This design was run with a modified .lib file in place of the original IHP SG13G2 PDK's. Gate delays, capacitances and power were changed (see the excerpt below), so these are not the results of the original IHP SG13G2. The PDK's .lef, .gds and wire RC files are unchanged.

### src/rtl/cache_controller.sv
// Sequencing FSM for the direct-mapped cache: lookup, block fill from memory on a miss,
// single-word response to the CPU, and saturating hit/miss statistics.
module cache_controller #(
    parameter int ADDR_WIDTH  = 15,
    parameter int WORD_WIDTH  = 32,
    parameter int COUNT_WIDTH = 16
) (
    input  logic                    clk,
    input  logic                    rst,
    input  logic                    cpu_read,
    input  logic [ADDR_WIDTH-1:0]   cpu_address,
    output logic                    cpu_ready,
    output logic [WORD_WIDTH-1:0]   cpu_data,
    output logic [ADDR_WIDTH-1:0]   cache_address,
    input  logic                    cache_hit,
    input  logic [WORD_WIDTH-1:0]   cache_word,
    output logic                    cache_write,
    output logic [4*WORD_WIDTH-1:0] cache_block,
    output logic                    mem_read,
    output logic [ADDR_WIDTH-1:0]   mem_address,
    input  logic [4*WORD_WIDTH-1:0] mem_block,
    input  logic                    mem_ready,
    output logic [COUNT_WIDTH-1:0]  hit_count,
    output logic [COUNT_WIDTH-1:0]  miss_count
);

    localparam logic [2:0] IDLE    = 3'd0;
    localparam logic [2:0] LOOKUP  = 3'd1;
    localparam logic [2:0] MISS    = 3'd2;
    localparam logic [2:0] FILL    = 3'd3;
    localparam logic [2:0] RESPOND = 3'd4;

    logic [2:0]            state;
    logic [WORD_WIDTH-1:0] fill_word;

    // Word 0 of a block sits in the most significant lane.
    always_comb begin
        fill_word = mem_block[4*WORD_WIDTH-1 -: WORD_WIDTH];
        case (cache_address[1:0])
            2'd0: fill_word = mem_block[4*WORD_WIDTH-1 -: WORD_WIDTH];
            2'd1: fill_word = mem_block[3*WORD_WIDTH-1 -: WORD_WIDTH];
            2'd2: fill_word = mem_block[2*WORD_WIDTH-1 -: WORD_WIDTH];
            2'd3: fill_word = mem_block[WORD_WIDTH-1 -: WORD_WIDTH];
            default: fill_word = mem_block[4*WORD_WIDTH-1 -: WORD_WIDTH];
        endcase
    end

    always_ff @(posedge clk) begin
        if (rst) begin
            state         <= IDLE;
            cpu_data      <= '0;
            cache_block   <= '0;
            cache_address <= '0;
            hit_count     <= '0;
            miss_count    <= '0;
        end else begin
            case (state)
                IDLE: begin
                    if (cpu_read) begin
                        cache_address <= cpu_address;
                        state         <= LOOKUP;
                    end
                end
                LOOKUP: begin
                    if (cache_hit) begin
                        cpu_data <= cache_word;
                        if (hit_count != '1)
                            hit_count <= hit_count + COUNT_WIDTH'(1);
                        state <= RESPOND;
                    end else begin
                        if (miss_count != '1)
                            miss_count <= miss_count + COUNT_WIDTH'(1);
                        state <= MISS;
                    end
                end
                MISS: begin
                    if (mem_ready) begin
                        cache_block <= mem_block;
                        cpu_data    <= fill_word;
                        state       <= FILL;
                    end
                end
                FILL:    state <= RESPOND;
                RESPOND: state <= IDLE;
                default: state <= IDLE;
            endcase
        end
    end

    // Strobes are pure state decodes, so reset clears them on the same edge.
    assign cpu_ready   = (state == RESPOND);
    assign cache_write = (state == FILL);
    assign mem_read    = (state == MISS);
    assign mem_address = {cache_address[ADDR_WIDTH-1:2], 2'b00};

endmodule

### config.mk
export PLATFORM = ihp-sg13g2
export DESIGN_NAME = cache_controller
export DESIGN_NICKNAME = d
export VERILOG_FILES = /design/src/rtl/cache_controller.sv
export SDC_FILE = /design/constraint.sdc
export NUM_CORES = 1
export LEC_CHECK = 0
export BUFFER_PORTS_ARGS = -buffer_cell sg13g2_buf_2
export CORE_ASPECT_RATIO = 0.8
export CORE_MARGIN = 17
export CORE_UTILIZATION = 55
export DETAILED_ROUTE_END_ITERATION = 16
export GPL_TIMING_DRIVEN = 0
export LIB_FILES = /design/modified/sg13g2_stdcell_typ_1p20V_25C.lib
export PLACE_DENSITY = 0.87
export SLEW_MARGIN = 5
export SYNTH_ARGS = -nofsm -noshare
export SYNTH_HDL_FRONTEND = slang
export SYNTH_SLANG_ARGS = --single-unit
### constraint.sdc
create_clock -name clk -period 2.1 [get_ports clk]
set_clock_uncertainty 0.2 [all_clocks]
set_input_delay 0.315 -clock clk [delete_from_list [all_inputs] [get_ports clk]]
set_output_delay 0.315 -clock clk [all_outputs]
set_load 0.1 [all_outputs]
### ihp-sg13g2_excerpts/config.mk
# Excerpt of ihp-sg13g2/config.mk
# A value set with ?= is a default, which the design's own settings replace.
export DONT_USE_CELLS += \
sg13g2_lgcp_1 \
sg13g2_sighold \
sg13g2_slgcp_1 \
sg13g2_dfrbp_2
export IO_PLACER_V ?= Metal2
export IO_PLACER_H ?= Metal3
export CORE_MARGIN ?= 17.5
export PLACE_DENSITY ?= 0.65
export MIN_ROUTING_LAYER    ?= Metal2
export MAX_ROUTING_LAYER    ?= Metal5
### ihp-sg13g2_excerpts/tech.lef
# Excerpt of ihp-sg13g2/lef/sg13g2_tech.lef
LAYER Metal2
  TYPE ROUTING ;
  DIRECTION VERTICAL ;
  PITCH 0.48 ;
  WIDTH 0.20 ;
END Metal2
LAYER Metal3
  TYPE ROUTING ;
  DIRECTION HORIZONTAL ;
  PITCH 0.42 ;
  WIDTH 0.20 ;
END Metal3
LAYER Metal4
  TYPE ROUTING ;
  DIRECTION VERTICAL ;
  PITCH 0.48 ;
  WIDTH 0.20 ;
END Metal4
LAYER Metal5
  TYPE ROUTING ;
  DIRECTION HORIZONTAL ;
  PITCH 0.42 ;
  WIDTH 0.20 ;
END Metal5
# Excerpt of ihp-sg13g2/lef/sg13g2_stdcell.lef
SITE CoreSite
  CLASS CORE ;
  SIZE 0.48 BY 3.78 ;
END CoreSite
### ihp-sg13g2_excerpts/setRC.tcl
# Excerpt of ihp-sg13g2/setRC.tcl
# Resistance in kohm and capacitance in pF, per um of wire. Final timing uses extracted values instead.
set_layer_rc -layer Metal2 -resistance 2.53519E-03 -capacitance 1.69121E-04
set_layer_rc -layer Metal3 -resistance 1.54329E-03 -capacitance 1.82832E-04
set_layer_rc -layer Metal4 -resistance 6.31424E-04 -capacitance 1.66454E-04
set_layer_rc -layer Metal5 -resistance 6.84051E-04 -capacitance 8.57431E-05
set_wire_rc -signal -resistance 2.07259E-03 -capacitance 1.73072E-04
set_wire_rc -clock -resistance 2.48603E-03 -capacitance 1.44812E-04
### ihp-sg13g2_excerpts/modified/cells.lib
/* modified .lib: these are not the original PDK's values */
/* An excerpt, not the whole library; the values are the modified ones that the flow read. Cells:
   for some kinds of gate, the type with the most instances after synthesis. It also covers part of
   the worst setup path after synthesis. Delay tables are given for some arcs of that path, cut to
   the rows and columns near its slews and loads. The other tables are samples, cut to their first
   index points. Other cells, attributes and tables are omitted. */
/* /design/modified/sg13g2_stdcell_typ_1p20V_25C.lib (modified) */
library (sg13g2_stdcell_typ_1p20V_25C) {
  delay_model : table_lookup;
  capacitive_load_unit (1,pf);
  leakage_power_unit : "1pW";
  time_unit : "1ns";
  voltage_unit : "1V";
  nom_voltage : 1.2;
  power_lut_template (POWER_7x7ds1) {
    variable_1 : input_transition_time;
    variable_2 : total_output_net_capacitance;
  }
  lu_table_template (TIMING_DELAY_7x7ds1) {
    variable_1 : input_net_transition;
    variable_2 : total_output_net_capacitance;
  }
  power_lut_template (passive_POWER_7x1ds1) {
    variable_1 : input_transition_time;
  }
  cell (sg13g2_a21oi_1) {
    area : 9.072;
    cell_leakage_power : 113.332;
    pin (Y) {
      direction : "output";
      function : "!((A1*A2)+B1)";
      timing () {
        related_pin : "A1";
        timing_sense : negative_unate;
        timing_type : combinational;
        cell_rise (TIMING_DELAY_7x7ds1) {
          index_1 ("0.0186, 0.0966");
          index_2 ("0.001, 0.0234, 0.039");
          values ( \
            "0.0426883, 0.16262, 0.24455", \
            "0.0661095, 0.192157, 0.274473" \
          );
        }
      }
      internal_power () {
        related_pin : "B1";
        rise_power (POWER_7x7ds1) {
          index_1 ("0.0186, 0.0966, 0.174");
          index_2 ("0.001, 0.0234, 0.039");
          values ( \
            "0.00171973, 0.00206285, 0.0020312", \
            "0.00167415, 0.00187201, 0.00190884", \
            "0.00179224, 0.00181331, 0.00185893" \
          );
        }
      }
    }
    pin (A1) {
      direction : "input";
      capacitance : 0.00253169;
    }
    pin (A2) {
      direction : "input";
      capacitance : 0.00256157;
    }
    pin (B1) {
      direction : "input";
      capacitance : 0.00241776;
    }
  }
  cell (sg13g2_and4_1) {
    area : 14.5152;
    cell_leakage_power : 165.581;
    pin (X) {
      direction : "output";
      function : "(A*B*C*D)";
      timing () {
        related_pin : "A";
        timing_sense : positive_unate;
        timing_type : combinational;
        cell_rise (TIMING_DELAY_7x7ds1) {
          index_1 ("0.0186, 0.0966");
          index_2 ("0.001, 0.0234, 0.039");
          values ( \
            "0.113783, 0.19665, 0.242218", \
            "0.14386, 0.227413, 0.2729" \
          );
        }
      }
    }
    pin (A) {
      direction : "input";
      capacitance : 0.00191951;
    }
    pin (B) {
      direction : "input";
      capacitance : 0.00202159;
    }
    pin (C) {
      direction : "input";
      capacitance : 0.00201786;
    }
    pin (D) {
      direction : "input";
      capacitance : 0.00202431;
    }
  }
  cell (sg13g2_buf_1) {
    area : 7.2576;
    cell_leakage_power : 138.999;
    pin (X) {
      direction : "output";
      function : "A";
      timing () {
        related_pin : "A";
        timing_sense : positive_unate;
        timing_type : combinational;
        cell_fall (TIMING_DELAY_7x7ds1) {
          index_1 ("0.0186, 0.0966");
          index_2 ("0.0234, 0.039");
          values ( \
            "0.0755237, 0.0999418", \
            "0.0994952, 0.123959" \
          );
        }
      }
    }
    pin (A) {
      direction : "input";
      capacitance : 0.00203705;
    }
  }
  cell (sg13g2_buf_2) {
    area : 9.072;
    pin (X) {
      direction : "output";
      function : "A";
      timing () {
        related_pin : "A";
        timing_sense : positive_unate;
        timing_type : combinational;
        cell_fall (TIMING_DELAY_7x7ds1) {
          index_1 ("0.0186, 0.0966");
          index_2 ("0.001, 0.0468, 0.078");
          values ( \
            "0.0427334, 0.0857976, 0.110394", \
            "0.0681301, 0.112104, 0.13676" \
          );
        }
      }
    }
    pin (A) {
      direction : "input";
      capacitance : 0.00235733;
    }
  }
  cell (sg13g2_dfrbpq_1) {
    area : 48.9888;
    cell_leakage_power : 418.623;
    pin (Q) {
      direction : "output";
      function : "IQ";
      timing () {
        related_pin : "CLK";
        timing_sense : non_unate;
        timing_type : rising_edge;
        cell_fall (TIMING_DELAY_7x7ds1) {
          index_1 ("0.0186, 0.0966, 0.174");
          index_2 ("0.001, 0.0234, 0.039");
          values ( \
            "0.143485, 0.19448, 0.22667", \
            "0.178461, 0.229573, 0.261891", \
            "0.201975, 0.25306, 0.285342" \
          );
        }
      }
    }
    pin (CLK) {
      direction : "input";
      capacitance : 0.00279738;
      internal_power () {
        rise_power (passive_POWER_7x1ds1) {
          index_1 ("0.0186, 0.0966, 0.174");
          values ( \
            "0.0086165, 0.00831519, 0.00833578" \
          );
        }
      }
    }
    pin (D) {
      direction : "input";
      capacitance : 0.00143382;
    }
    pin (RESET_B) {
      direction : "input";
      capacitance : 0.00513753;
    }
    ff (IQ,IQN) {
      clear : "RESET_B'";
      clocked_on : "CLK";
      next_state : "D";
    }
  }
  cell (sg13g2_inv_1) {
    area : 5.4432;
    cell_leakage_power : 51.6626;
    pin (Y) {
      direction : "output";
      function : "!(A)";
      timing () {
        related_pin : "A";
        timing_sense : negative_unate;
        timing_type : combinational;
        cell_rise (TIMING_DELAY_7x7ds1) {
          index_1 ("0.0186, 0.0966");
          index_2 ("0.001, 0.0234, 0.039");
          values ( \
            "0.0199478, 0.08235, 0.124293", \
            "0.0386384, 0.123558, 0.167172" \
          );
        }
      }
    }
    pin (A) {
      direction : "input";
      capacitance : 0.00226529;
    }
  }
  cell (sg13g2_mux4_1) {
    area : 38.1024;
    cell_leakage_power : 697.463;
    pin (X) {
      direction : "output";
      function : "(A0*(!S0*!S1))+(A1*(S0*!S1))+(A2*(!S0*S1))+(A3*(S0*S1))";
      timing () {
        related_pin : "A0";
        timing_sense : positive_unate;
        timing_type : combinational;
        cell_rise (TIMING_DELAY_7x7ds1) {
          index_1 ("0.0186, 0.0966");
          index_2 ("0.001, 0.0234");
          values ( \
            "0.09762, 0.154194", \
            "0.121017, 0.177687" \
          );
        }
      }
    }
    pin (A0) {
      direction : "input";
      capacitance : 0.00317194;
    }
    pin (A1) {
      direction : "input";
      capacitance : 0.0031461;
    }
    pin (A2) {
      direction : "input";
      capacitance : 0.0031704;
    }
    pin (A3) {
      direction : "input";
      capacitance : 0.0032408;
    }
    pin (S0) {
      direction : "input";
      capacitance : 0.00940361;
    }
    pin (S1) {
      direction : "input";
      capacitance : 0.00572058;
    }
  }
  cell (sg13g2_nand2_1) {
    area : 7.2576;
    cell_leakage_power : 89.3702;
    pin (Y) {
      direction : "output";
      function : "!(A*B)";
      timing () {
        related_pin : "A";
        timing_sense : negative_unate;
        timing_type : combinational;
        cell_rise (TIMING_DELAY_7x7ds1) {
          index_1 ("0.0186, 0.0966");
          index_2 ("0.001, 0.0234");
          values ( \
            "0.0218093, 0.0833859", \
            "0.0419574, 0.124332" \
          );
        }
      }
      internal_power () {
        related_pin : "B";
        rise_power (POWER_7x7ds1) {
          index_1 ("0.0186, 0.0966");
          index_2 ("0.001, 0.0234, 0.039");
          values ( \
            "0.00164961, 0.00177438, 0.00175351", \
            "0.0015206, 0.00165926, 0.00166365" \
          );
        }
      }
    }
    pin (A) {
      direction : "input";
      capacitance : 0.00288593;
    }
    pin (B) {
      direction : "input";
      capacitance : 0.00297812;
    }
  }
  cell (sg13g2_nor3_1) {
    area : 9.072;
    cell_leakage_power : 82.7232;
    pin (Y) {
      direction : "output";
      function : "!(A+B+C)";
      timing () {
        related_pin : "C";
        timing_sense : negative_unate;
        timing_type : combinational;
        cell_rise (TIMING_DELAY_7x7ds1) {
          index_1 ("0.0186, 0.0966, 0.174");
          index_2 ("0.039, 0.0648, 0.108");
          values ( \
            "0.317939, 0.500642, 0.806272", \
            "0.342201, 0.525406, 0.83221", \
            "0.366512, 0.549898, 0.856008" \
          );
        }
      }
    }
    pin (A) {
      direction : "input";
      capacitance : 0.00361318;
    }
    pin (B) {
      direction : "input";
      capacitance : 0.00362671;
    }
    pin (C) {
      direction : "input";
      capacitance : 0.00347851;
    }
  }
  cell (sg13g2_o21ai_1) {
    area : 9.072;
    cell_leakage_power : 120.308;
    pin (Y) {
      direction : "output";
      function : "!((A1+A2)*B1)";
      timing () {
        related_pin : "A1";
        timing_sense : negative_unate;
        timing_type : combinational;
        cell_rise (TIMING_DELAY_7x7ds1) {
          index_1 ("0.0186, 0.0966");
          index_2 ("0.001, 0.0234");
          values ( \
            "0.0501311, 0.16772", \
            "0.0715112, 0.192024" \
          );
        }
      }
    }
    pin (A1) {
      direction : "input";
      capacitance : 0.00377614;
    }
    pin (A2) {
      direction : "input";
      capacitance : 0.00374147;
    }
    pin (B1) {
      direction : "input";
      capacitance : 0.00359479;
    }
  }
  cell (sg13g2_or3_1) {
    area : 12.7008;
    cell_leakage_power : 101.196;
    pin (X) {
      direction : "output";
      function : "(A+B+C)";
      timing () {
        related_pin : "A";
        timing_sense : positive_unate;
        timing_type : combinational;
        cell_rise (TIMING_DELAY_7x7ds1) {
          index_1 ("0.0186, 0.0966");
          index_2 ("0.001, 0.0234, 0.039");
          values ( \
            "0.0690753, 0.141451, 0.18822", \
            "0.112823, 0.18562, 0.232347" \
          );
        }
      }
    }
    pin (A) {
      direction : "input";
      capacitance : 0.00217915;
    }
    pin (B) {
      direction : "input";
      capacitance : 0.00212321;
    }
    pin (C) {
      direction : "input";
      capacitance : 0.00201859;
    }
  }
  cell (sg13g2_tiehi) {
    area : 7.2576;
    cell_leakage_power : 52.8402;
    pin (L_HI) {
      direction : "output";
      function : "1";
    }
  }
}
# results with the modified .lib
# Cells and area after synthesis, for the excerpt's cell types
synth_cells_by_type:
  columns: ["lib_cell", "n", "area_um2"]
  rows:
  - ["nand2_1", 295, 2141.0]
  - ["dfrbpq_1", 210, 10287.6]
  - ["a21oi_1", 167, 1515.0]
  - ["buf_1", 86, 624.2]
  - ["inv_1", 48, 261.3]
  - ["mux4_1", 32, 1219.3]
  - ["buf_2", 30, 272.2]
  - ["nor3_1", 21, 190.5]
  - ["o21ai_1", 11, 99.8]
  - ["and4_1", 9, 130.6]
  - ["or3_1", 3, 38.1]
  - ["tiehi", 1, 7.3]
  - ["other types (19)", 191, 2194.2]
  - ["all cells", 1104, 18981.0]

# Cell delays on the worst setup path before layout
# OpenSTA, ideal clock, no wires.
synth_launch:
  path_type: "flip-flop to output port"
  launch_clock_arrival_ns: 0.0000
synth_arcs:
  columns: ["lib_cell", "pins", "edges", "input_transition_ns", "load_pF", "cell_delay_ns"]
  rows:
  - ["dfrbpq_1", "CLK -> Q", "rise -> fall", 0.0000, 0.0023, 0.1381]
  - ["buf_2", "A -> X", "fall -> fall", 0.0170, 0.0259, 0.0656]
  - ["buf_2", "A -> X", "fall -> fall", 0.0362, 0.0305, 0.0763]
  - ["buf_1", "A -> X", "fall -> fall", 0.0411, 0.0282, 0.0899]
  - ["nor3_1", "C -> Y", "fall -> rise", 0.0660, 0.1000, 0.7653]
synth_path_end:
  arrival_time_ns: 1.1353
  required_ns: 1.5850
  setup_slack_ns: 0.4497

# results with the modified .lib
==> results.cfg <==
[grt]
antenna_found_initial = 0
grt_use_total = 0.162
grt_pass1_wl_um = 88000
grt_overflow_total = 0
grt_max_degree = 9
grt_pass1_vias = 10900

[setup_path]
cp-start-kind = flop
r2r_start = state[0]
cpMaxStageDelayCell = nand2_1
crit_path_max_fanout = 8
arrival_ps = 1370
cpLargestDelayFamily = buffers and inverters
worst-setup-path-type = reg2out
worst-path-buf-inv = 7
path_cells = buf_2 > nor2_1 > buf_2 > buf_1 > nand2_1 > buf_1 > buf_1 > inv_1 > buf_2
worst_ep_required_time_ps = 1580
worst_path_largest_cell_delay_ps = 240
reg2reg_depth = 12
critPathCaptureType = output port
r2r-end = cache_block[47]
rrSetupSlack_ps = 400

[pwr]
max-vdd-ir-drop_mv = 9.11
p_per_area_nw_per_um2 = 331
p_leak_nw = 647
totalPowerFinal_mw = 8.66

[detailed_routing]
via_per_inst = 6.03
post_drt_wl_per_cell_um = 33.5
antenna_left = 0
drcViolationCount = 0
drt_iter0_markers = 869
vias = 11000
wl_um = 61300
first_pass_iters = 5

[clock_network]
clk_pin_slew_ps = 20
clockBufferDepth = 3
post-cts-setup-buffers = 0
cts_max_level = 2
cts_hold_buffers = 0
cts_resized = 0
cts.sinks = 210
cts_root_buffer = buf_8
clkLatencyLatePin_ps = 190
cts_tree = done
cts_buffers = 32

[floorplan]
ios = 405
initial_core_util = 0.563
die-area_um2 = 48400
design.core.area_um2 = 33700
tapcell.inserted = 0
num_rows = 43
die_h_um = 200
dieWidth_um = 242

[timing]
rsz0062_at_grt = no
finalHoldWorstSlack_ps = 60.8
tns_ps = 0
tightest_slew_ps = 354
period_share = 0.900
slew_headroom = 0.859
setup_viol = 0
slew_violations = 0
drv_fanout = 0
finalHoldViolCount = 0
max_freq_ghz = 0.529
fin_crit_ps = 1890

[synth]
synth-seq-cells = 210
synth_ff_type = dfrbpq_1
ys_types = 31
syn-cell-area_um2 = 19000
ys_seq_area_frac = 0.542
synth_warnings = 1
synth.avg_cell_area_um2 = 17.2
syn-instance-count = 1104

[final_layout]
n_antenna_cell = 0
fin_nets = 2012
syn_to_final_growth_pct = 37.8
fillers = 1427
final_layout_size_suffix_gt1_frac = 0.261

[placed_design]
port_buffers = 401
place.gp.congestion = 0.608
dp_hpwl_um = 50800

[worst_hold_path]
holdCritStartpoint = cpu_address[2]
hp-class = in2reg
worstHoldPathCells = 3
hold_end = cache_address[2]

[run_status]
status = complete, no violations

[flow_run]
maxCapViolations = 0
## metal layers
metal,GRT usage,wire length [µm],vias to the layer above
Metal5,0.00136,170,-
Metal4,0.00495,3710,12
Metal3,0.266,28400,543
Metal2,0.390,29100,5236
Metal1,-,-,5253
## cells in the mapped netlist, types with 11 or more instances
library cell	count	area [µm²]
a221oi_1	34	494
a21oi_1	167	1520
inv_1	48	261
a22oi_1	32	347
buf_1	86	624
nor2b_1	12	109
mux4_1	32	1220
buf_2	30	272
nor2_1	18	131
nor3_1	21	191
nand2_1	295	2140
nand4_1	12	131
nand3_1	40	363
dfrbpq_1	210	10300
o21ai_1	11	99.8
## cell usage in the layout (no fill, tap or decap), types with 10 or more instances in the layout
| cell type | netlist | layout |
|---|---|---|
| buf_2 | 30 | 431 |
| nand2_1 | 295 | 295 |
| dfrbpq_1 | 210 | 210 |
| tiehi | 1 | 210 |
| buf_1 | 86 | 169 |
| a21oi_1 | 167 | 167 |
| inv_1 | 48 | 48 |
| nand3_1 | 40 | 40 |
| a221oi_1 | 34 | 34 |
| a22oi_1 | 32 | 32 |
| mux4_1 | 32 | 32 |
| buf_16 | 0 | 28 |
| nor3_1 | 21 | 21 |
| nor2_1 | 18 | 18 |
| nand4_1 | 12 | 12 |
| nor2b_1 | 12 | 12 |
| o21ai_1 | 11 | 11 |
| mux2_1 | 10 | 10 |
## logic make-up after synthesis
kind of cell	after synthesis	synth area share
flops	210	0.542
compound gates	246	0.131
other cells	2	0.000765
simple gates	436	0.188
buf+inv	168	0.0645
mux	42	0.0738
## power by group
| part | total, mW | switching (mW) | internal (mW) |
|---|---|---|---|
| sequential | 4.39 | 0.0376 | 4.35 |
| clock | 3.09 | 1.16 | 1.93 |
| combinational | 1.18 | 0.872 | 0.307 |
## worst max path at each step
stage          startpoint               to  cells after the start
2_1_floorplan    state[1]        cpu_ready                      4
3_3_place_gp     state[0]         mem_read                      7
3_5_place_dp     state[0]  cache_block[47]                     12
4_1_cts          state[0]         mem_read                      9
5_1_grt          state[0]         mem_read                      9
6_report         state[0]         mem_read                      9
## cell type report
type | count | area (µm²) | area share
Timing Repair Buffer | 484 | 4240 | 0.162
Sequential cell | 210 | 10300 | 0.393
Clock inverter | 1 | 18.1 | 0.000694
Inverter | 48 | 261 | 0.00999
Clock buffer | 33 | 1390 | 0.0531
Multi-Input combinational cell | 724 | 7460 | 0.285
Buffer | 120 | 963 | 0.0368
Tie cell | 212 | 1540 | 0.0588
## worst register-to-register path: stages, from the launching register on
cell	delay, ps
dfrbpq_1	150
buf_2	70
nor2_1	50
buf_2	60
buf_1	160
and3_1	170
buf_1	70
buf_2	70
buf_1	140
buf_2	110
buf_1	160
nand2_1	100
a21oi_1	80
## flip-flops by register name (all words and copies together) (netlist names)
signal,flops
cache_address,15
cache_block,128
hit_count,16
miss_count,16
state,3
cpu_data,32
## per-stage QoR
| step | util | setup slack [ps] | area (µm²) | instances |
|---|---|---|---|---|
| after CTS | 0.776 | 247 | 26200 | 1832 |
| after floorplan | - | 450 | 20500 | 1314 |
| final | 0.776 | 211 | 26200 | 1832 |
| after detailed placement | 0.734 | 455 | 24700 | 1798 |
| after global routing | 0.776 | 152 | 26200 | 1832 |
| after global placement | 0.716 | 650 | 24100 | 1715 |
Note: power is estimated with default switching activity, not from simulation.
